$ cat src/rtl/ddr_pkg.sv
// ddr_pkg: shared types and defaults for the DDR4 refresh timer.
// Refresh state encoding, default timing constants and the debt width.
package ddr_pkg;

  typedef enum logic [1:0] {
    IDLE  = 2'd0,
    COUNT = 2'd1,
    REQ   = 2'd2,
    RFC   = 2'd3
  } ref_state_e;

  localparam int DEF_T_REFI       = 6240;
  localparam int DEF_T_RFC        = 280;
  localparam int DEF_MAX_POSTPONE = 8;

  // Debt is a 5-bit signed value covering -8..+8.
  localparam int DEBT_W = 5;

  // Counter width for a modulus, never narrower than one bit.
  function automatic int cnt_width(input int modulus);
    return (modulus > 1) ? $clog2(modulus) : 1;
  endfunction

endpackage

$ cat src/rtl/ref_interval_cnt.sv
// ref_interval_cnt: modulo-MOD up counter with clear, load and a terminal-count pulse.
// Clear has priority over load, load over count. o_tc is high in the enabled
// cycle whose edge wraps the count from MOD-1 back to 0.
module ref_interval_cnt
  import ddr_pkg::*;
#(
  parameter int MOD = 16,
  localparam int W = cnt_width(MOD)
) (
  input  logic         i_clk,
  input  logic         i_rst,
  input  logic         i_clr,
  input  logic         i_load,
  input  logic [W-1:0] i_load_val,
  input  logic         i_en,
  output logic [W-1:0] o_cnt,
  output logic         o_tc
);

  localparam logic [W-1:0] LAST = W'(MOD - 1);

  logic [W-1:0] r_cnt;

  // Count register: clear, then load, then wrap-around increment.
  always_ff @(posedge i_clk or posedge i_rst) begin
    if (i_rst) begin
      r_cnt <= '0;
    end else if (i_clr) begin
      r_cnt <= '0;
    end else if (i_load) begin
      r_cnt <= i_load_val;
    end else if (i_en) begin
      r_cnt <= (r_cnt == LAST) ? '0 : r_cnt + 1'b1;
    end
  end

  assign o_cnt = r_cnt;
  assign o_tc  = i_en && (r_cnt == LAST);

endmodule

$ cat src/rtl/ctrl_ref_timer.sv
// ctrl_ref_timer: DDR4 refresh interval timer with signed refresh-debt tracking.
// Raises ref_req when refreshes are owed, blocks for tRFC after each grant and
// flags ref_err when an interval elapses with the debt already saturated.
// Optional pull-in of refreshes on an idle bus is enabled by the macro
// CTRL_REF_PULLIN_EN; without it bus_idle is ignored and debt stays >= 0.
module ctrl_ref_timer
  import ddr_pkg::*;
#(
  parameter int T_REFI       = DEF_T_REFI,
  parameter int T_RFC        = DEF_T_RFC,
  parameter int MAX_POSTPONE = DEF_MAX_POSTPONE
) (
  input  logic              CK_t,
  input  logic              reset,
  input  logic              init_done,
  input  logic              ref_ack,
  input  logic              bus_idle,
  output logic              ref_req,
  output logic              ref_urgent,
  output logic              ref_busy,
  output logic [DEBT_W-1:0] ref_debt,
  output logic              ref_err
);

  localparam int REFI_W = cnt_width(T_REFI);
  localparam int RFC_W  = cnt_width(T_RFC);
  // Two guard bits so debt +/- 1 never overflows before saturation.
  localparam int SUM_W  = DEBT_W + 2;

  localparam logic signed [SUM_W-1:0] SUM_HI = SUM_W'(MAX_POSTPONE);
`ifdef CTRL_REF_PULLIN_EN
  localparam logic signed [SUM_W-1:0] SUM_LO = -SUM_HI;
`else
  localparam logic signed [SUM_W-1:0] SUM_LO = '0;
`endif
  localparam logic signed [DEBT_W-1:0] DEBT_MAX  = SUM_HI[DEBT_W-1:0];
  localparam logic signed [DEBT_W-1:0] DEBT_ZERO = '0;

  ref_state_e              r_state;
  logic signed [DEBT_W-1:0] r_debt;
  logic                    r_req;
  logic                    r_busy;
  logic                    r_err;

  logic                    w_run;
  logic                    w_cnt_clr;
  logic                    w_tick;
  logic                    w_grant;
  logic                    w_rfc_done;
  logic                    w_go_req;
  logic signed [SUM_W-1:0] w_sum;
  logic [REFI_W-1:0]       w_refi_cnt;
  logic [RFC_W-1:0]        w_rfc_cnt;
  logic                    w_unused;

  // Clamp the widened debt sum into the legal debt range.
  function automatic logic signed [DEBT_W-1:0] sat_debt(input logic signed [SUM_W-1:0] v);
    if (v > SUM_HI) begin
      return SUM_HI[DEBT_W-1:0];
    end else if (v < SUM_LO) begin
      return SUM_LO[DEBT_W-1:0];
    end else begin
      return v[DEBT_W-1:0];
    end
  endfunction

  // Counters only advance once init is complete and we have left IDLE.
  assign w_run     = init_done && (r_state != IDLE);
  assign w_cnt_clr = !w_run;
  assign w_grant   = r_req && ref_ack;

  // Net debt change this cycle: +1 per interval tick, -1 per granted refresh.
  assign w_sum = {{(SUM_W-DEBT_W){r_debt[DEBT_W-1]}}, r_debt}
               + {{(SUM_W-1){1'b0}}, w_tick}
               - {{(SUM_W-1){1'b0}}, w_grant};

`ifdef CTRL_REF_PULLIN_EN
  // Owed refreshes always request; an idle bus may also pull one in early.
  assign w_go_req = (r_debt > DEBT_ZERO)
                 || ((r_debt > SUM_LO[DEBT_W-1:0]) && bus_idle);
  assign w_unused = ^{w_refi_cnt, w_rfc_cnt};
`else
  assign w_go_req = (r_debt > DEBT_ZERO);
  assign w_unused = ^{w_refi_cnt, w_rfc_cnt, bus_idle};
`endif

  ref_interval_cnt #(.MOD(T_REFI)) u_refi_cnt (
    .i_clk      (CK_t),
    .i_rst      (reset),
    .i_clr      (w_cnt_clr),
    .i_load     (1'b0),
    .i_load_val ({REFI_W{1'b0}}),
    .i_en       (w_run),
    .o_cnt      (w_refi_cnt),
    .o_tc       (w_tick)
  );

  // The tRFC window restarts from zero on the grant edge.
  ref_interval_cnt #(.MOD(T_RFC)) u_rfc_cnt (
    .i_clk      (CK_t),
    .i_rst      (reset),
    .i_clr      (w_cnt_clr),
    .i_load     (w_grant),
    .i_load_val ({RFC_W{1'b0}}),
    .i_en       (w_run && (r_state == RFC)),
    .o_cnt      (w_rfc_cnt),
    .o_tc       (w_rfc_done)
  );

  // Refresh sequencing FSM with registered request and busy outputs.
  always_ff @(posedge CK_t or posedge reset) begin
    if (reset) begin
      r_state <= IDLE;
      r_req   <= 1'b0;
      r_busy  <= 1'b0;
    end else if (!init_done) begin
      r_state <= IDLE;
      r_req   <= 1'b0;
      r_busy  <= 1'b0;
    end else begin
      case (r_state)
        IDLE: begin
          r_state <= COUNT;
        end
        COUNT: begin
          if (w_go_req) begin
            r_state <= REQ;
            r_req   <= 1'b1;
          end
        end
        REQ: begin
          if (ref_ack) begin
            r_state <= RFC;
            r_req   <= 1'b0;
            r_busy  <= 1'b1;
          end
        end
        RFC: begin
          if (w_rfc_done) begin
            r_state <= COUNT;
            r_busy  <= 1'b0;
          end
        end
        default: begin
          r_state <= IDLE;
          r_req   <= 1'b0;
          r_busy  <= 1'b0;
        end
      endcase
    end
  end

  // Debt account and sticky overflow flag; the flag survives init_done dropping.
  always_ff @(posedge CK_t or posedge reset) begin
    if (reset) begin
      r_debt <= '0;
      r_err  <= 1'b0;
    end else begin
      if (w_tick && (r_debt == DEBT_MAX)) begin
        r_err <= 1'b1;
      end
      if (!init_done) begin
        r_debt <= '0;
      end else begin
        r_debt <= sat_debt(w_sum);
      end
    end
  end

  assign ref_req    = r_req;
  assign ref_busy   = r_busy;
  assign ref_err    = r_err;
  assign ref_debt   = r_debt;
  assign ref_urgent = (r_debt == DEBT_MAX);

endmodule

$ cat config.mk
export PLATFORM = asap7
export DESIGN_NAME = ctrl_ref_timer
export DESIGN_NICKNAME = d
export VERILOG_FILES = /design/src/rtl/ddr_pkg.sv /design/src/rtl/ref_interval_cnt.sv /design/src/rtl/ctrl_ref_timer.sv
export SDC_FILE = /design/constraint.sdc
export NUM_CORES = 1
export LEC_CHECK = 0
export BUFFER_PORTS_ARGS = -buffer_cell BUFx2_ASAP7_75t_R
export CORE_MARGIN = 1
export CORE_UTILIZATION = 35
export CORNER = TC
export CTS_CLUSTER_DIAMETER = 25
export DETAILED_ROUTE_END_ITERATION = 10
export GPL_ROUTABILITY_DRIVEN = 0
export GPL_TIMING_DRIVEN = 1
export PLACE_DENSITY_LB_ADDON = 0.05
export SLEW_MARGIN = 20
export SYNTH_ARGS = -nofsm -noshare
export SYNTH_HDL_FRONTEND = slang
export SYNTH_SLANG_ARGS = --single-unit
export TNS_END_PERCENT = 1
$ cat constraint.sdc
# times in ps, capacitances in fF
create_clock -name CK_t -period 450 [get_ports CK_t]
set_input_delay 22.5 -clock CK_t [delete_from_list [all_inputs] [get_ports CK_t]]
set_output_delay 22.5 -clock CK_t [all_outputs]
set_load 5 [all_outputs]
$ cat asap7_excerpts/config.mk
# Some lines of asap7/config.mk
# The design's config.mk overrides what is set with ?=.
export DONT_USE_CELLS          = *x1p*_ASAP7* *xp*_ASAP7*
export DONT_USE_CELLS          += SDF* ICG*
export MIN_ROUTING_LAYER       ?= M2
export MIN_CLK_ROUTING_LAYER   ?= M4
export MAX_ROUTING_LAYER       ?= M7
$ cat asap7_excerpts/tech.lef
# Some lines of asap7/lef/asap7_tech_1x_201209.lef
LAYER M2
  TYPE ROUTING ;
  DIRECTION HORIZONTAL ;
  WIDTH 0.018 ;
  PITCH 0.045 0.036 ;
END M2
LAYER M3
  TYPE ROUTING ;
  DIRECTION VERTICAL ;
  PITCH 0.036 ;
  WIDTH 0.018 ;
END M3
LAYER M4
  TYPE ROUTING ;
  DIRECTION HORIZONTAL ;
  PITCH 0.048 ;
  WIDTH 0.024 ;
END M4
LAYER M5
  TYPE ROUTING ;
  DIRECTION VERTICAL ;
  PITCH 0.048 ;
  WIDTH 0.024 ;
END M5
LAYER M6
  TYPE ROUTING ;
  DIRECTION HORIZONTAL ;
  PITCH 0.064 ;
  WIDTH 0.032 ;
END M6
LAYER M7
  TYPE ROUTING ;
  DIRECTION VERTICAL ;
  PITCH 0.064 ;
  WIDTH 0.032 ;
  TYPE ROUTING ;
  DIRECTION VERTICAL ;
END M7
# Some lines of asap7/lef/asap7sc7p5t_28_R_1x_220121a.lef
SITE asap7sc7p5t
  CLASS CORE ;
  SIZE 0.054 BY 0.270 ;
END asap7sc7p5t
$ cat asap7_excerpts/setRC.tcl
# Some lines of asap7/setRC.tcl
# Resistance in kohm and capacitance in fF, per um of wire. Final timing uses extracted values instead.
set_layer_rc -layer M2 -resistance 4.62311E-02 -capacitance 1.84542E-01
set_layer_rc -layer M3 -resistance 3.63251E-02 -capacitance 1.53955E-01
set_layer_rc -layer M4 -resistance 2.03083E-02 -capacitance 1.89434E-01
set_layer_rc -layer M5 -resistance 1.93005E-02 -capacitance 1.71593E-01
set_layer_rc -layer M6 -resistance 1.18619E-02 -capacitance 1.76146E-01
set_layer_rc -layer M7 -resistance 1.25311E-02 -capacitance 1.47030E-01
set_wire_rc -signal -resistance 3.23151E-02 -capacitance 1.73323E-01
set_wire_rc -clock -resistance 5.13971E-02 -capacitance 1.44549E-01
$ cat asap7_excerpts/cells.lib
/* An excerpt, not the whole library; the values are those that the flow read. It holds, for a
   selection of cell families, the type with the most instances after synthesis of run 1. It also
   covers part of the worst setup path after synthesis of run 1. Some of that path's arcs have their
   delay table, in full. Where several tables fit an arc's edges, the slowest sets its delay; tables
   that set no delay on this path are left out. Units and nominal conditions, the same in each file,
   are given once. Other cells, attributes and tables are omitted. */
/* asap7/lib/NLDM/asap7sc7p5t_INVBUF_RVT_TT_nldm_220122.lib.gz */
library (asap7sc7p5t_INVBUF_RVT_TT_nldm_211120) {
  delay_model : table_lookup;
  capacitive_load_unit (1,ff);
  leakage_power_unit : "1pW";
  time_unit : "1ps";
  voltage_unit : "1V";
  nom_temperature : 25;
  nom_voltage : 0.7;
  operating_conditions (PVT_0P7V_25C) {
    process : 1;
    temperature : 25;
    voltage : 0.7;
  }
  cell (INVx1_ASAP7_75t_R) {
    area : 0.04374;
    leakage_power () {
      value : 51.1588;
    }
    pin (Y) {
      direction : output;
      function : "!A";
      max_capacitance : 46.08;
    }
    pin (A) {
      direction : input;
      capacitance : 0.619928;
      rise_capacitance : 0.619928;
      fall_capacitance : 0.619647;
    }
  }
}
/* asap7/lib/NLDM/asap7sc7p5t_SEQ_RVT_TT_nldm_220123.lib */
library (asap7sc7p5t_SEQ_RVT_TT_nldm_220123) {
  lu_table_template (delay_template_7x7) {
    variable_1 : input_net_transition;
    variable_2 : total_output_net_capacitance;
  }
  cell (DFFASRHQNx1_ASAP7_75t_R) {
    area : 0.37908;
    leakage_power () {
      value : 288.555;
    }
    pin (QN) {
      direction : output;
      function : "IQN";
      max_capacitance : 46.08;
      timing () {
        related_pin : "CLK";
        timing_sense : non_unate;
        timing_type : rising_edge;
        cell_fall (delay_template_7x7) {
          index_1 ("5, 10, 20, 40, 80, 160, 320");
          index_2 ("0.72, 1.44, 2.88, 5.76, 11.52, 23.04, 46.08");
          values ( \
            "52.3163, 58.133, 67.2161, 80.6453, 102.26, 141.037, 216.121", \
            "54.0278, 59.8579, 68.9454, 82.3745, 103.994, 142.767, 217.848", \
            "57.3852, 63.2169, 72.3062, 85.7377, 107.359, 146.133, 221.215", \
            "63.0432, 68.8819, 77.9739, 91.4094, 113.046, 151.79, 226.828", \
            "71.2421, 77.1001, 86.1947, 99.6339, 121.274, 160.028, 235.072", \
            "82.509, 88.3227, 97.4044, 110.844, 132.466, 171.227, 246.26", \
            "97.6352, 103.419, 112.47, 125.896, 147.549, 186.348, 261.403" \
          );
        }
      }
    }
    pin (CLK) {
      direction : input;
      capacitance : 0.462899;
      rise_capacitance : 0.462899;
      fall_capacitance : 0.461096;
    }
    pin (D) {
      direction : input;
      capacitance : 0.561679;
      rise_capacitance : 0.561679;
      fall_capacitance : 0.558755;
    }
    pin (RESETN) {
      direction : input;
      capacitance : 0.73979;
      rise_capacitance : 0.73979;
      fall_capacitance : 0.737324;
    }
    pin (SETN) {
      direction : input;
      capacitance : 1.07945;
      rise_capacitance : 1.07724;
      fall_capacitance : 1.07945;
    }
    ff (IQN,IQNN) {
      clear : "!SETN";
      clocked_on : "CLK";
      next_state : "!D";
      preset : "!RESETN";
    }
  }
}
/* asap7/lib/NLDM/asap7sc7p5t_SIMPLE_RVT_TT_nldm_211120.lib.gz */
library (asap7sc7p5t_SIMPLE_RVT_TT_nldm_211120) {
  lu_table_template (delay_template_7x7_x1) {
    variable_1 : input_net_transition;
    variable_2 : total_output_net_capacitance;
  }
  cell (AND3x1_ASAP7_75t_R) {
    area : 0.08748;
    leakage_power () {
      value : 100.76;
    }
    pin (Y) {
      direction : output;
      function : "(A * B * C)";
      max_capacitance : 46.08;
    }
    pin (A) {
      direction : input;
      capacitance : 0.589755;
      rise_capacitance : 0.589102;
      fall_capacitance : 0.589755;
    }
    pin (B) {
      direction : input;
      capacitance : 0.553015;
      rise_capacitance : 0.553015;
      fall_capacitance : 0.541101;
    }
    pin (C) {
      direction : input;
      capacitance : 0.55229;
      rise_capacitance : 0.55229;
      fall_capacitance : 0.539277;
    }
  }
  cell (NAND2x1_ASAP7_75t_R) {
    area : 0.08748;
    leakage_power () {
      value : 91.2355;
    }
    pin (Y) {
      direction : output;
      function : "(!A) + (!B)";
      max_capacitance : 46.08;
    }
    pin (A) {
      direction : input;
      capacitance : 0.990183;
      rise_capacitance : 0.990183;
      fall_capacitance : 0.953971;
    }
    pin (B) {
      direction : input;
      capacitance : 0.990331;
      rise_capacitance : 0.988843;
      fall_capacitance : 0.990331;
    }
  }
  cell (OR3x1_ASAP7_75t_R) {
    area : 0.08748;
    leakage_power () {
      value : 98.7865;
    }
    pin (Y) {
      direction : output;
      function : "(A) + (B) + (C)";
      max_capacitance : 46.08;
    }
    pin (A) {
      direction : input;
      capacitance : 0.591509;
      rise_capacitance : 0.591509;
      fall_capacitance : 0.589412;
    }
    pin (B) {
      direction : input;
      capacitance : 0.553062;
      rise_capacitance : 0.541743;
      fall_capacitance : 0.553062;
    }
    pin (C) {
      direction : input;
      capacitance : 0.553348;
      rise_capacitance : 0.540973;
      fall_capacitance : 0.553348;
    }
  }
  cell (XNOR2x2_ASAP7_75t_R) {
    area : 0.16038;
    pin (Y) {
      direction : output;
      function : "(A * B) + (!A * !B)";
      max_capacitance : 92.16;
      timing () {
        related_pin : "B";
        timing_sense : negative_unate;
        timing_type : combinational;
        when : "!A";
        cell_rise (delay_template_7x7_x1) {
          index_1 ("5, 10, 20, 40, 80, 160, 320");
          index_2 ("1.44, 2.88, 5.76, 11.52, 23.04, 46.08, 92.16");
          values ( \
            "28.2009, 31.5034, 37.5101, 49.0756, 71.9245, 117.524, 208.631", \
            "29.7374, 33.0178, 39.0257, 50.5758, 73.4686, 119.048, 210.176", \
            "32.7222, 36.0274, 42.0367, 53.5888, 76.4557, 122.054, 213.177", \
            "37.669, 40.9712, 46.978, 58.5278, 81.3783, 126.973, 218.096", \
            "44.5061, 47.8157, 53.7842, 65.2982, 88.2336, 133.836, 224.96", \
            "53.7529, 57.0743, 63.1054, 74.6642, 97.5038, 143.118, 234.351", \
            "66.361, 69.7337, 75.8047, 87.4162, 110.3, 156.066, 247.003" \
          );
        }
      }
    }
    pin (A) {
      direction : input;
      capacitance : 0.972655;
      rise_capacitance : 0.968393;
      fall_capacitance : 0.972655;
    }
    pin (B) {
      direction : input;
      capacitance : 0.940348;
      rise_capacitance : 0.940348;
      fall_capacitance : 0.83577;
    }
  }
}
**After elaboration in Yosys (flattened, before gate mapping)**

Index checks and enable logic that the tools add are counted.

- Input port bits: 5
- Flip-flop bits (word level): 32
- Output and inout port bits: 9

- $add $sub $neg: 4
- Muxes and demuxes: 22
- Magnitude comparators: 3
- Eq/ne operators: 12
- Reductions and logical operators: 11

Operators with widths:

| operator | count |
|---|---|
| $mux W9 | 4 |
| $mux W13 | 2 |
| $mux W5 | 3 |
| $add A13 B1 Y13 const B | 1 |
| $eq A13 B13 Y1 const B | 1 |
| $add A9 B1 Y9 const B | 1 |
| $eq A9 B9 Y1 const B | 1 |
| $reduce_and A3 Y1 | 3 |
| $mux W2 | 4 |
| $pmux W2 S4 | 1 |
| $gt A7 B5 Y1 const B | 1 |
| $lt A7 B1 Y1 const B | 1 |
| $sub A6 B2 Y7 | 1 |
| $add A5 B2 Y6 | 1 |
| $logic_and A1 B1 Y1 | 6 |
| $mux W1 | 6 |
| $ne A3 B1 Y1 const B | 2 |
| $ne A3 B2 Y1 const B | 2 |
| $ne A3 B3 Y1 const B | 2 |
| $eq A5 B5 Y1 const B | 1 |
| $gt A5 B1 Y1 const B | 1 |
| $eq A2 B2 Y1 const B | 2 |
| $pmux W1 S2 | 2 |
| $eq A2 B1 Y1 const B | 1 |
| other kinds (2) | 2 |

**Depth between registers and ports, before layout**

Gate-level depths: netlist of run 1.

- Depth in word-level cells: 9
- Gate-level depth with buffers: 10

**Cells and area by module**

From an unflattened synthesis of run 1, not the netlist that was laid out.

- Cell total of the unflattened synthesis: 267
- Area total of the unflattened synthesis: 33.213 sq um

Modules (own cells, without submodules):

| module | instances | cells each | area each (sq um) |
|---|---|---|---|
| ref_interval_cnt at u_refi_cnt | 1 | 114 | 14.084 |
| ref_interval_cnt at u_rfc_cnt | 1 | 77 | 9.696 |
| ctrl_ref_timer | 1 | 76 | 9.433 |

**Worst setup path after synthesis of run 1**

No wires, ideal clock.

- Path type: flip-flop to flip-flop
- Start: register u_refi_cnt.r_cnt[0] (netlist: u_refi_cnt.o_cnt[0])
- End: register r_debt[2] (netlist: ref_debt[2])
- Setup time: 22.4 ps
- Path buffers: 0
- Slack: 79.9 ps
- Arrival: 347.8 ps
- Cell stages (with the launch flop): 9
- Data required time: 427.6 ps
- Path through: DFFASRHQNx1 OR4x1 OR4x1 OA31x2 OA21x2 FAx1 XNOR2x2 XNOR2x2 AND4x1

- Cells in the longest elaborated chain, start to end: 8
- Elaborated cells between the ends (all ways): 9
- Those cells by class: 2 x add/sub; 2 x order compare; 1 x eq/ne; 3 x mux; 1 x reduce/logical

RTL lines:

| element | line | text |
|---|---|---|
| from (decl) | ref_interval_cnt.sv:22 | `logic [W-1:0] r_cnt;` |
| from (signal assigned) | ref_interval_cnt.sv:31 | `r_cnt <= i_load_val;` |
| from (signal assigned) | ref_interval_cnt.sv:33 | `r_cnt <= (r_cnt == LAST) ? '0 : r_cnt + 1'b1;` |
| $eq A13 B13 Y1 * | ref_interval_cnt.sv:38 | `assign o_tc = i_en && (r_cnt == LAST);` |
| $logic_and A1 B1 Y1 * | ref_interval_cnt.sv:38 |  |
| $add A5 B2 Y6 * | ctrl_ref_timer.sv:74 | `+ {{(SUM_W-1){1'b0}}, w_tick}` |
| $sub A6 B2 Y7 * | ctrl_ref_timer.sv:75 | `- {{(SUM_W-1){1'b0}}, w_grant};` |
| $lt A7 B1 Y1 | ctrl_ref_timer.sv:60 | `end else if (v < SUM_LO) begin` |
| $mux W5 | ctrl_ref_timer.sv:60 |  |
| $mux W5 * | ctrl_ref_timer.sv:58 | `if (v > SUM_HI) begin` |
| $mux W5 * | ctrl_ref_timer.sv:162 | `if (!init_done) begin` |
| to (signal assigned) | ctrl_ref_timer.sv:165 | `r_debt <= sat_debt(w_sum);` |
| to (decl) | ctrl_ref_timer.sv:40 | `logic signed [DEBT_W-1:0] r_debt;` |

Every way passes the cells marked *; elsewhere a longest branch is shown, timed or not.
A chain may end at the register's enable or synchronous reset.

**Final worst setup path of run 1**

Ends and elaborated chain as after synthesis.

**The excerpt's cells in the synthesized netlist of run 1**

Cells by type:

| cell | count | area (sq um) |
|---|---|---|
| DFFASRHQNx1 | 31 | 11.751 |
| INVx1 | 23 | 1.006 |
| AND3x1 | 18 | 1.575 |
| NAND2x1 | 13 | 1.137 |
| OR3x1 | 10 | 0.875 |
| XNOR2x2 | 7 | 1.123 |
| types not in the excerpt (23) | 65 | 7.086 |
| total | 167 | 24.553 |

**Cell delays on the worst setup path before layout of run 1**

No wires, ideal clock.

- Path type: flip-flop to flip-flop
- Launch clock arrival: 0.0 ps

Arcs:

| cell | arc | edges | input slew (ps) | fanout | load capacitance (fF) | arc delay (ps) |
|---|---|---|---|---|---|---|
| DFFASRHQNx1 | CLK->QN | rise->fall | 0.0 | 6 | 4.19 | 71.6 |
| OR4x1 | A->Y | fall->fall | 46.4 | 4 | 3.11 | 53.6 |
| OR4x1 | D->Y | fall->fall | 30.6 | 1 | 1.06 | 43.3 |
| OA31x2 | A3->Y | fall->fall | 16.8 | 3 | 1.58 | 27.2 |
| OA21x2 | A1->Y | fall->fall | 13.9 | 1 | 1.49 | 26.2 |
| FAx1 | CI->CON | fall->rise | 11.5 | 2 | 1.50 | 26.8 |
| XNOR2x2 | B->Y | rise->fall | 50.8 | 1 | 0.84 | 42.2 |
| XNOR2x2 | B->Y | fall->rise | 10.2 | 1 | 0.55 | 27.8 |
| AND4x1 | C->Y | rise->rise | 9.6 | 1 | 0.56 | 29.2 |

- Arrival: 347.8 ps
- Data required time: 427.6 ps
- Slack: 79.9 ps

==> summary.txt, run 1 <==
Status
  • Outcome: finished clean

Logic synthesis
  • Mapped cell area: 24.55 µm²
  • Synth Area per Inst: 0.1470 µm²
  • Sequential fraction of the synthesis area: 47.86%
  • Yosys cell types: 29
  • Ys Warns: 1
  • Flops & latches, synth: 31
  • Syn Inst Count: 167

Die
  • Die height: 10.38 µm
  • Core Area: 67.36 µm²
  • Starting Density: 36.45%
  • Cell Rows: 30
  • # IOs: 14
  • DIE WIDTH: 10.38 µm
  • Die area: 107.6 µm²

Flow run
  • Maxcap violations: 0

Layout
  • # diodes: 0
  • Share of post-route cells with drive strength above 1: 26.73%
  • Final instance area: 29.45 µm²
  • NumNets Final: 223
  • Most frequent cells in the layout: 31 x DFFASRHQNx1, 31 x TIEHIx1, 23 x INVx1
  • Area delta synth->final: 19.95%
  • Fillers: 331

Global routing
  • Pin count of the biggest net entering global routing: 13
  • GRT Overall Usage: 4.987%
  • Vias in the first global route: 1513
  • First-pass GRT wire length: 699 µm
  • GRT overflow: 0

STA
  • Min cycle time layout: 386.5 ps
  • Tcrit/Tclk final: 85.89%
  • Worst-margin pin slew: 107.0 ps
  • Maximum clock rate: 2.587 GHz
  • Clock skew: 4.908 ps
  • Setup TNS: 0 ps
  • RSZ-0062 raised after global routing: false
  • Final setup vio count: 0
  • Hold violation count in the final report: 0
  • Slew HR: 66.56%
  • Slew Viols, Final: 0

Pwr
  • LEAKAGE: 0.02053 µW
  • Pwr Total: 191.8 µW
  • Peak supply drop: 1.124 mV
  • Total power divided by cell area: 6512 nW/µm²

Clock tree
  • TritonCTS clock tree: done
  • Setup Buffers After CTS: 0
  • H-tree levels: 2
  • Worst skew pair latency: 50 ps
  • CTS Buf Count: 5
  • Clock sink count: 31
  • Root Buffer: BUFx2
  • Clock Path Buffers: 2
  • Clock-pin slew on the worst setup and hold paths: 30 ps

Worst setup path
  • CP Launch Type: flop
  • Crit path max fanout: 6
  • CP required: 483 ps
  • R2R Setup Slk: 63 ps
  • Worst Setup Path Type: flop to flop
  • Crit path DAT: 419 ps
  • CP Capture Type: flop

Routing
  • Drt pass-1 iters: 2
  • DRC: 0
  • Via count: 1605
  • Routed WL: 419 µm
  • Vias/cell: 5.794
  • Post-route antenna net violation count: 0
  • Drt wl/cell: 1.513 µm
  • Initial DRC Count: 21

Placed design
  • Placed cell area: 28.56 µm²
  • Buffers on Ports: 11
  • Placed wire-length estimate: 315.2 µm

Worst hold path
  • Worst min-delay path class: input pin to asynchronous set/reset pin
worst paths after layout:
| path | end | cells after the start | startpoint |
|---|---|---|---|
| setup / recovery | ref_debt[2] | 8 | u_refi_cnt.o_cnt[0] |
| hold reg to reg | ref_err | 2 | ref_err |
| min in group CK_t | ref_debt[2] | 3 | init_done |
| hold / removal | u_refi_cnt.o_cnt[3] | 3 | reset |
| setup reg to reg | ref_debt[2] | 8 | u_refi_cnt.o_cnt[0] |
| max in group asynchronous | ref_debt[1] | 4 | reset |
power breakdown:
| group | total (µW) | switching, µW | internal, µW |
|---|---|---|---|
| clock network | 55.2 | 27.2 | 28.0 |
| logic | 67.4 | 34.2 | 33.1 |
| registers | 69.2 | 10.2 | 59.0 |
| total | 192 | 71.6 | 120 |
repair_timing:
action / CTS / global route
hold buffers: 2 / 0
endpoints found under the setup margin: 0 / 0
gates resized for setup: 0 / 0
hold endpoints to repair: 15 / 0
final cells by class:
class                   count  area, µm²  area share (%)
inverters                  23      1.006           3.416
tie cells                  32      1.400           4.752
clock buffers               7     0.7436           2.525
multi-input cells         108      11.47           38.96
well taps                  60      1.750           5.941
repair buffers             16      1.327           4.505
flip-flops and latches     31      11.75           39.90
metal layers:
metal	global-route usage [%]	vias to the layer above	wire length [µm]
M7	0	-	0
M6	0	0	0
M5	1.354	0	8
M4	1.636	10	24
M3	9.649	61	200
M2	11.72	909	185
M1	-	625	-
logic make-up (layout without fill, tap and decap cells):
kind of cell / after synthesis / after routing / synth area share, %
AOI/OAI and AO/OA: 19 / 19 / 9.323
and+or+nand+nor: 75 / 75 / 28.03
DFF: 31 / 31 / 47.86
adders and majority gates: 1 / 1 / 0.8314
xor gates and xnor gates: 13 / 13 / 8.551
buffers and inverters: 26 / 46 / 5.048
other: 2 / 32 / 0.3563
Yosys cell counts (all sizes together):
library cell  number  area, µm²
XOR2               5     0.8019
AND4               7     0.7144
OAI21              5     0.5832
AND3              18      1.575
OA211              3     0.3499
AOI211             1     0.1750
NAND2             13      1.137
AND2              13      1.196
BUF                3     0.2333
OR4                7     0.7144
OA31               1     0.2187
OR5                2     0.2333
NOR2               2     0.1750
AO32               1     0.1166
INV               23      1.006
FA                 1     0.2041
TIEHI              1    0.04374
AO22               1     0.1312
OA21               3     0.3062
AOI21              2     0.2333
OR2                3     0.2624
DFFASRHQN         31      11.75
TIELO              1    0.04374
AO21               2     0.1750
XNOR2              8      1.298
OR3               10     0.8748
critical path, cell delays in order, from the launching register on:
cell	delay [ps]
DFFASRHQNx1	82
OR4x1	57
OR4x1	45
OA31x2	28
OA21x2	27
FAx1	29
XNOR2x2	43
XNOR2x2	28
AND4x1	30
state kept, by name, indices dropped and copies added (netlist names):
register	count
ref_busy	1
u_refi_cnt.o_cnt	13
ref_debt	4
u_rfc_cnt.o_cnt	9
ref_err	1
ref_req	1
r_state	2
per-stage QoR:
step | hold WS [ps] | instances | utilization [%] | worst slack (ps)
final | 7.418 | 277 | 43.72 | 63.49
after global routing | 7.820 | 277 | 43.72 | 51.28
after CTS | 6.972 | 277 | 43.72 | 61.78
after detailed placement | 50.49 | 268 | 42.40 | 64.66
after global placement | 55.20 | 266 | 41.97 | 68.02
after floorplan | 24.32 | 197 | - | 79.87
No activity file was read; power rests on OpenSTA's default activity.
==> run 2, diff against run 1 <==
Clock period 450 ps to 410 ps, I/O delays scaled along.
==> summary.txt, run 2 (synthesis results as in run 1) <==
Routing
  • Post-route antenna net violation count: 0 (unchanged)
  • Routed WL: 421 µm (+0.48%)
  • Drt pass-1 iters: 2 (unchanged)
  • DR WL M4: 25 µm (+4.2%)
  • Via count: 1632 (+1.7%)
  • Initial DRC Count: 32 (+52%)
  • Wire length on M2: 181 µm (-2.2%)
  • DRC: 0 (unchanged)
  • Drt wl/cell: 1.488 µm (-1.7%)
  • Vias/cell: 5.767 (-0.47%)
  • Wire length on M3: 204 µm (+2.0%)

Placed design
  • Placed wire-length estimate: 320.5 µm (+1.7%)
  • Buffers on Ports: 11 (unchanged)

Pwr
  • Pwr Total: 217.2 µW (+13%)
  • LEAKAGE: 0.02130 µW (+3.8%)
  • Total power divided by cell area: 7252 nW/µm² (+11%)
  • Peak supply drop: 1.468 mV (+31%)

STA
  • RSZ-0062 raised after global routing: false
  • Worst-margin pin slew: 76.63 ps (-30.37 ps)
  • Setup TNS: 0 ps (unchanged)
  • Clock skew: 4.779 ps (-0.1285 ps)
  • Min cycle time layout: 380.4 ps (-6.069 ps)
  • Slew Viols, Final: 0 (unchanged)
  • Final setup vio count: 0 (unchanged)
  • Hold violation count in the final report: 0 (unchanged)
  • Slew HR: 76.05% (+9.5 points)
  • Tcrit/Tclk final: 92.79% (+6.9 points)
  • Maximum clock rate: 2.629 GHz (+1.6%)

Clock tree
  • Clock Path Buffers: 2 (unchanged)
  • H-tree levels: 2 (unchanged)
  • Worst skew pair latency: 51 ps (about the same)
  • Root Buffer: BUFx2
  • Clock sink count: 31 (unchanged)
  • Clock-pin slew on the worst setup and hold paths: 30 ps (about the same)
  • TritonCTS clock tree: done
  • CTS Buf Count: 5 (unchanged)
  • Post-cts resize count: 0 (unchanged)

Worst setup path
  • R2R Setup Slk: 30 ps (-34 ps)
  • Reg2Reg Depth: 8 (unchanged)
  • Crit path DAT: 414 ps (-5 ps)
  • Worst Setup Path Type: flop to flop
  • CP required: 444 ps (-39 ps)
  • CP Capture Type: flop
  • Reg2reg end: ref_debt[2]
  • CP Launch Type: flop
  • FF-to-FF Start: u_refi_cnt.o_cnt[2]
  • Crit path max fanout: 4 (-2)

Flow run
  • Maxcap violations: 0 (unchanged)

Global routing
  • First-pass GRT wire length: 737 µm (+5.4%)
  • Pin count of the biggest net entering global routing: 14 (+1)
  • GRT Overall Usage: 5.237% (+0.25 points)
  • Vias in the first global route: 1597 (+5.6%)
  • GRT overflow: 0 (unchanged)

Die
  • DIE WIDTH: 10.38 µm (unchanged)
  • Starting Density: 36.45% (unchanged)
  • # IOs: 14 (unchanged)
  • Die area: 107.6 µm² (unchanged)
  • Cell Rows: 30 (unchanged)
  • Core Area: 67.36 µm² (unchanged)
  • Die height: 10.38 µm (unchanged)

Worst hold path
  • WHS Path Cells: 3
  • Worst min-delay path class: input pin to flop
  • Min-Delay Endpoint: ref_debt[2]
  • Hold Startpoint: init_done

Layout
  • Area delta synth->final: 21.97%
  • Most frequent cells in the layout: 31 x DFFASRHQNx1, 31 x TIEHIx1, 23 x INVx1
  • # diodes: 0 (unchanged)
  • Share of post-route cells with drive strength above 1: 28.70% (+2.0 points)
  • NumNets Final: 228 (+2.2%)
  • Finished Core Util: 44.46% (+0.74 points)
  • Max reg flops: 13 (unchanged)
  • Fillers: 364 (+10%)

Status
  • Outcome: finished clean
run 2: cell types whose count changed in the layout (fill, tap and decap cells not counted), sizes merged:
cell	previous run	this run
BUF	23	28
INV	23	24
run 2: report_power, final:
part | switching (µW) | internal [µW]
sequential | 7.05 | 64.7
combinational | 42.2 | 39.8
clock | 31.7 | 31.7
run 2: final cells by class:
| class | instances | area (µm²) | area share (%) |
|---|---|---|---|
| tap | 60 | 1.750 | 5.842 |
| multi-input combinational | 108 | 11.47 | 38.32 |
| inverter | 23 | 1.006 | 3.359 |
| tie | 32 | 1.400 | 4.674 |
| clock buffer | 7 | 0.7436 | 2.483 |
| clock inverter | 1 | 0.07290 | 0.2434 |
| sequential | 31 | 11.75 | 39.24 |
| timing repair buffer | 21 | 1.750 | 5.842 |
run 2: per-layer routing:
layer  share of wire, %  GRT usage (%)  vias up
M7                    0              0        -
M6                    0              0        0
M5                  2.1          1.431        0
M4                  5.9          1.822       10
M3                   48          10.31       64
M2                   43          12.00      922
M1                    -              -      636
run 2: worst max-delay path, stage by stage, from the launching register on:
cell and delay, ps:
DFFASRHQNx1 76, OR4x1 57, OR4x1 46, OA31x2 28, OA21x2 27, FAx1 28
XNOR2x2 43, XNOR2x2 28, AND4x1 30
run 2: how the worst max path moves through the flow:
stage                             end  slack (ps)                 from
after floorplan           ref_debt[2]          40  u_refi_cnt.o_cnt[0]
after global placement    ref_debt[2]          36  u_refi_cnt.o_cnt[2]
after detailed placement  ref_debt[2]          32  u_refi_cnt.o_cnt[2]
after CTS                 ref_debt[2]          29  u_refi_cnt.o_cnt[2]
after global routing      ref_debt[2]          18  u_refi_cnt.o_cnt[2]
final                     ref_debt[2]          30  u_refi_cnt.o_cnt[2]
run 2: timing repair:
action                                 4_1_cts  5_1_grt
setup buffers                                0        0
endpoints found under the hold margin       11        0
hold buffers                                 3        0
run 2: metrics by stage:
step | worst slack, ps | cell area, µm² | hold WS (ps) | cells
5_1_grt | 17.85 | 29.95 | 7.179 | 283
4_1_cts | 29.37 | 29.95 | 7.907 | 283
3_5_place_dp | 32.11 | 28.91 | 39.16 | 272
6_report | 29.56 | 29.95 | 10.23 | 283
2_1_floorplan | 39.87 | 25.86 | 22.32 | 197
3_3_place_gp | 35.64 | 28.62 | 53.26 | 270
==> run 3, diff against run 2 <==
Settings changed: CORE_UTILIZATION 35 to 50.
==> summary.txt, run 3 (synthesis results as in run 1) <==
Status
  • Outcome: finished clean

Clock tree
  • Clock Path Buffers: 2 (unchanged)
  • Clock sink count: 31 (unchanged)
  • # hold bufs at CTS: 2 (-1)
  • Root Buffer: BUFx2
  • H-tree levels: 2 (unchanged)
  • CTS Buf Count: 5 (unchanged)
  • Worst skew pair latency: 50 ps (about the same)
  • Post-cts resize count: 0 (unchanged)
  • Setup Buffers After CTS: 0 (unchanged)
  • TritonCTS clock tree: done
  • Clock-pin slew on the worst setup and hold paths: 30 ps (about the same)

Die
  • Cell Rows: 25 (-17%)
  • DIE WIDTH: 9.007 µm (-13%)
  • Die height: 9.007 µm (-13%)
  • Die area: 81.13 µm² (-25%)
  • Starting Density: 52.22% (+16 points)
  • # IOs: 14 (unchanged)
  • Core Area: 47.02 µm² (-30%)

STA
  • Maximum clock rate: 2.618 GHz (-0.42%)
  • Worst-margin pin slew: 101.4 ps (+24.79 ps)
  • Hold violation count in the final report: 0 (unchanged)
  • Min cycle time layout: 382.0 ps (+1.601 ps)
  • Setup TNS: 0 ps (unchanged)
  • Tcrit/Tclk final: 93.18% (+0.39 points)
  • Slew Viols, Final: 0 (unchanged)
  • RSZ-0062 raised after global routing: false
  • Hold Slack: 4.404 ps (-5.822 ps)
  • Final Worst Setup Slack: 27.96 ps (-1.601 ps)
  • Final setup vio count: 0 (unchanged)
  • Slew HR: 68.31% (-7.7 points)
  • Clock skew: 4.115 ps (-0.6641 ps)

Global routing
  • Pin count of the biggest net entering global routing: 13 (-1)
  • GRT Overall Usage: 6.632% (+1.4 points)
  • Vias in the first global route: 1622 (+1.6%)
  • First-pass GRT wire length: 689 µm (-6.5%)
  • GRT overflow: 0 (unchanged)

Placed design
  • Placed cell area: 28.62 µm² (-1.0%)
  • Placed wire-length estimate: 304.3 µm (-5.1%)
  • Buffers on Ports: 11 (unchanged)
  • Place WS: 32.16 ps (+0.05510 ps)

Routing
  • Vias/cell: 5.934 (+2.9%)
  • Via count: 1614 (-1.1%)
  • Drt pass-1 iters: 3 (+1)
  • Routed WL: 393 µm (-6.7%)
  • DRC: 0 (unchanged)
  • Initial DRC Count: 44 (+38%)
  • Post-route antenna net violation count: 0 (unchanged)
  • Drt wl/cell: 1.445 µm (-2.9%)

Worst setup path
  • CP required: 443 ps (about the same)
  • Largest stage delay, worst path: 77 ps (+2 ps)
  • WP buf/inv: 0 (unchanged)
  • CP Cell Sequence: OR4x1 > OR4x1 > OA31x2 > OA21x2 > FAx1 > XNOR2x2 > XNOR2x2 > AND4x1
  • CP max stage cell: DFFASRHQNx1
  • CP Launch Type: flop
  • Crit path max fanout: 4 (unchanged)
  • Cell family with most CP delay: simple AND/OR/NAND/NOR gates
  • CP Capture Type: flop
  • Worst Setup Path Type: flop to flop
  • Crit path DAT: 415 ps (about the same)

Layout
  • # diodes: 0 (unchanged)
  • NumNets Final: 227 (-0.44%)
  • Max reg flops: 13 (unchanged)
  • Most frequent cells in the layout: 31 x DFFASRHQNx1, 31 x TIEHIx1, 23 x INVx1
  • Final instance area: 29.55 µm² (-1.3%)
  • Share of post-route cells with drive strength above 1: 28.38% (-0.32 points)
  • Area delta synth->final: 20.37%
  • Fillers: 272 (-25%)

Pwr
  • LEAKAGE: 0.02116 µW (-0.68%)
  • Peak supply drop: 1.424 mV (-3.0%)
  • Total power divided by cell area: 7244 nW/µm² (-0.11%)

Flow run
  • Maxcap violations: 0 (unchanged)

Worst hold path
  • Worst min-delay path class: input pin to asynchronous set/reset pin
run 3: final cells by class:
class / instances / area (µm²) / share of cell area [%]
Clock buffer: 8 / 0.7873 / 2.664
Inverter: 23 / 1.006 / 3.404
Multi-Input combinational cell: 108 / 11.47 / 38.83
Sequential cell: 31 / 11.75 / 39.76
Tap cell: 50 / 1.458 / 4.933
Tie cell: 32 / 1.400 / 4.736
Timing Repair Buffer: 20 / 1.677 / 5.673
run 3: metal layers:
layer | vias to the layer above | track usage [%] | wire length (µm)
M1 | 633 | - | -
M2 | 910 | 14.35 | 149
M3 | 61 | 13.84 | 209
M4 | 10 | 2.344 | 28
M5 | 0 | 1.799 | 7
M6 | 0 | 0 | 0
M7 | - | 0 | 0
run 3: path summary, 6_finish.rpt:
path	start	endpoint	slack [ps]	cells after the start
max	u_refi_cnt.o_cnt[2]	ref_debt[2]	28	8
min	reset	u_rfc_cnt.o_cnt[8]	4	3
min reg2reg	ref_err	ref_err	67	2
max in group asynchronous	reset	ref_busy	337	4
min in group CK_t	init_done	ref_debt[1]	12	3
max reg2reg	u_refi_cnt.o_cnt[2]	ref_debt[2]	28	8
run 3: stage by stage:
step	utilization [%]	cells	power [µW]
5_1_grt	62.85	272	221.8
6_report	62.85	272	214.1
3_5_place_dp	60.87	262	155.1
3_3_place_gp	60.25	260	153.6
2_1_floorplan	-	197	140.2
4_1_cts	62.85	272	215.3
run 3: tightest hold or removal path, delay by kind of cell:
| kind | cells | cell delay, ps |
|---|---|---|
| buffers and inverters | 3 | 72 |
run 3: report_power, final:
group          internal, µW  switching [µW]
Clock                  31.0            29.7
Combinational          39.7            41.8
Sequential             64.8            7.12
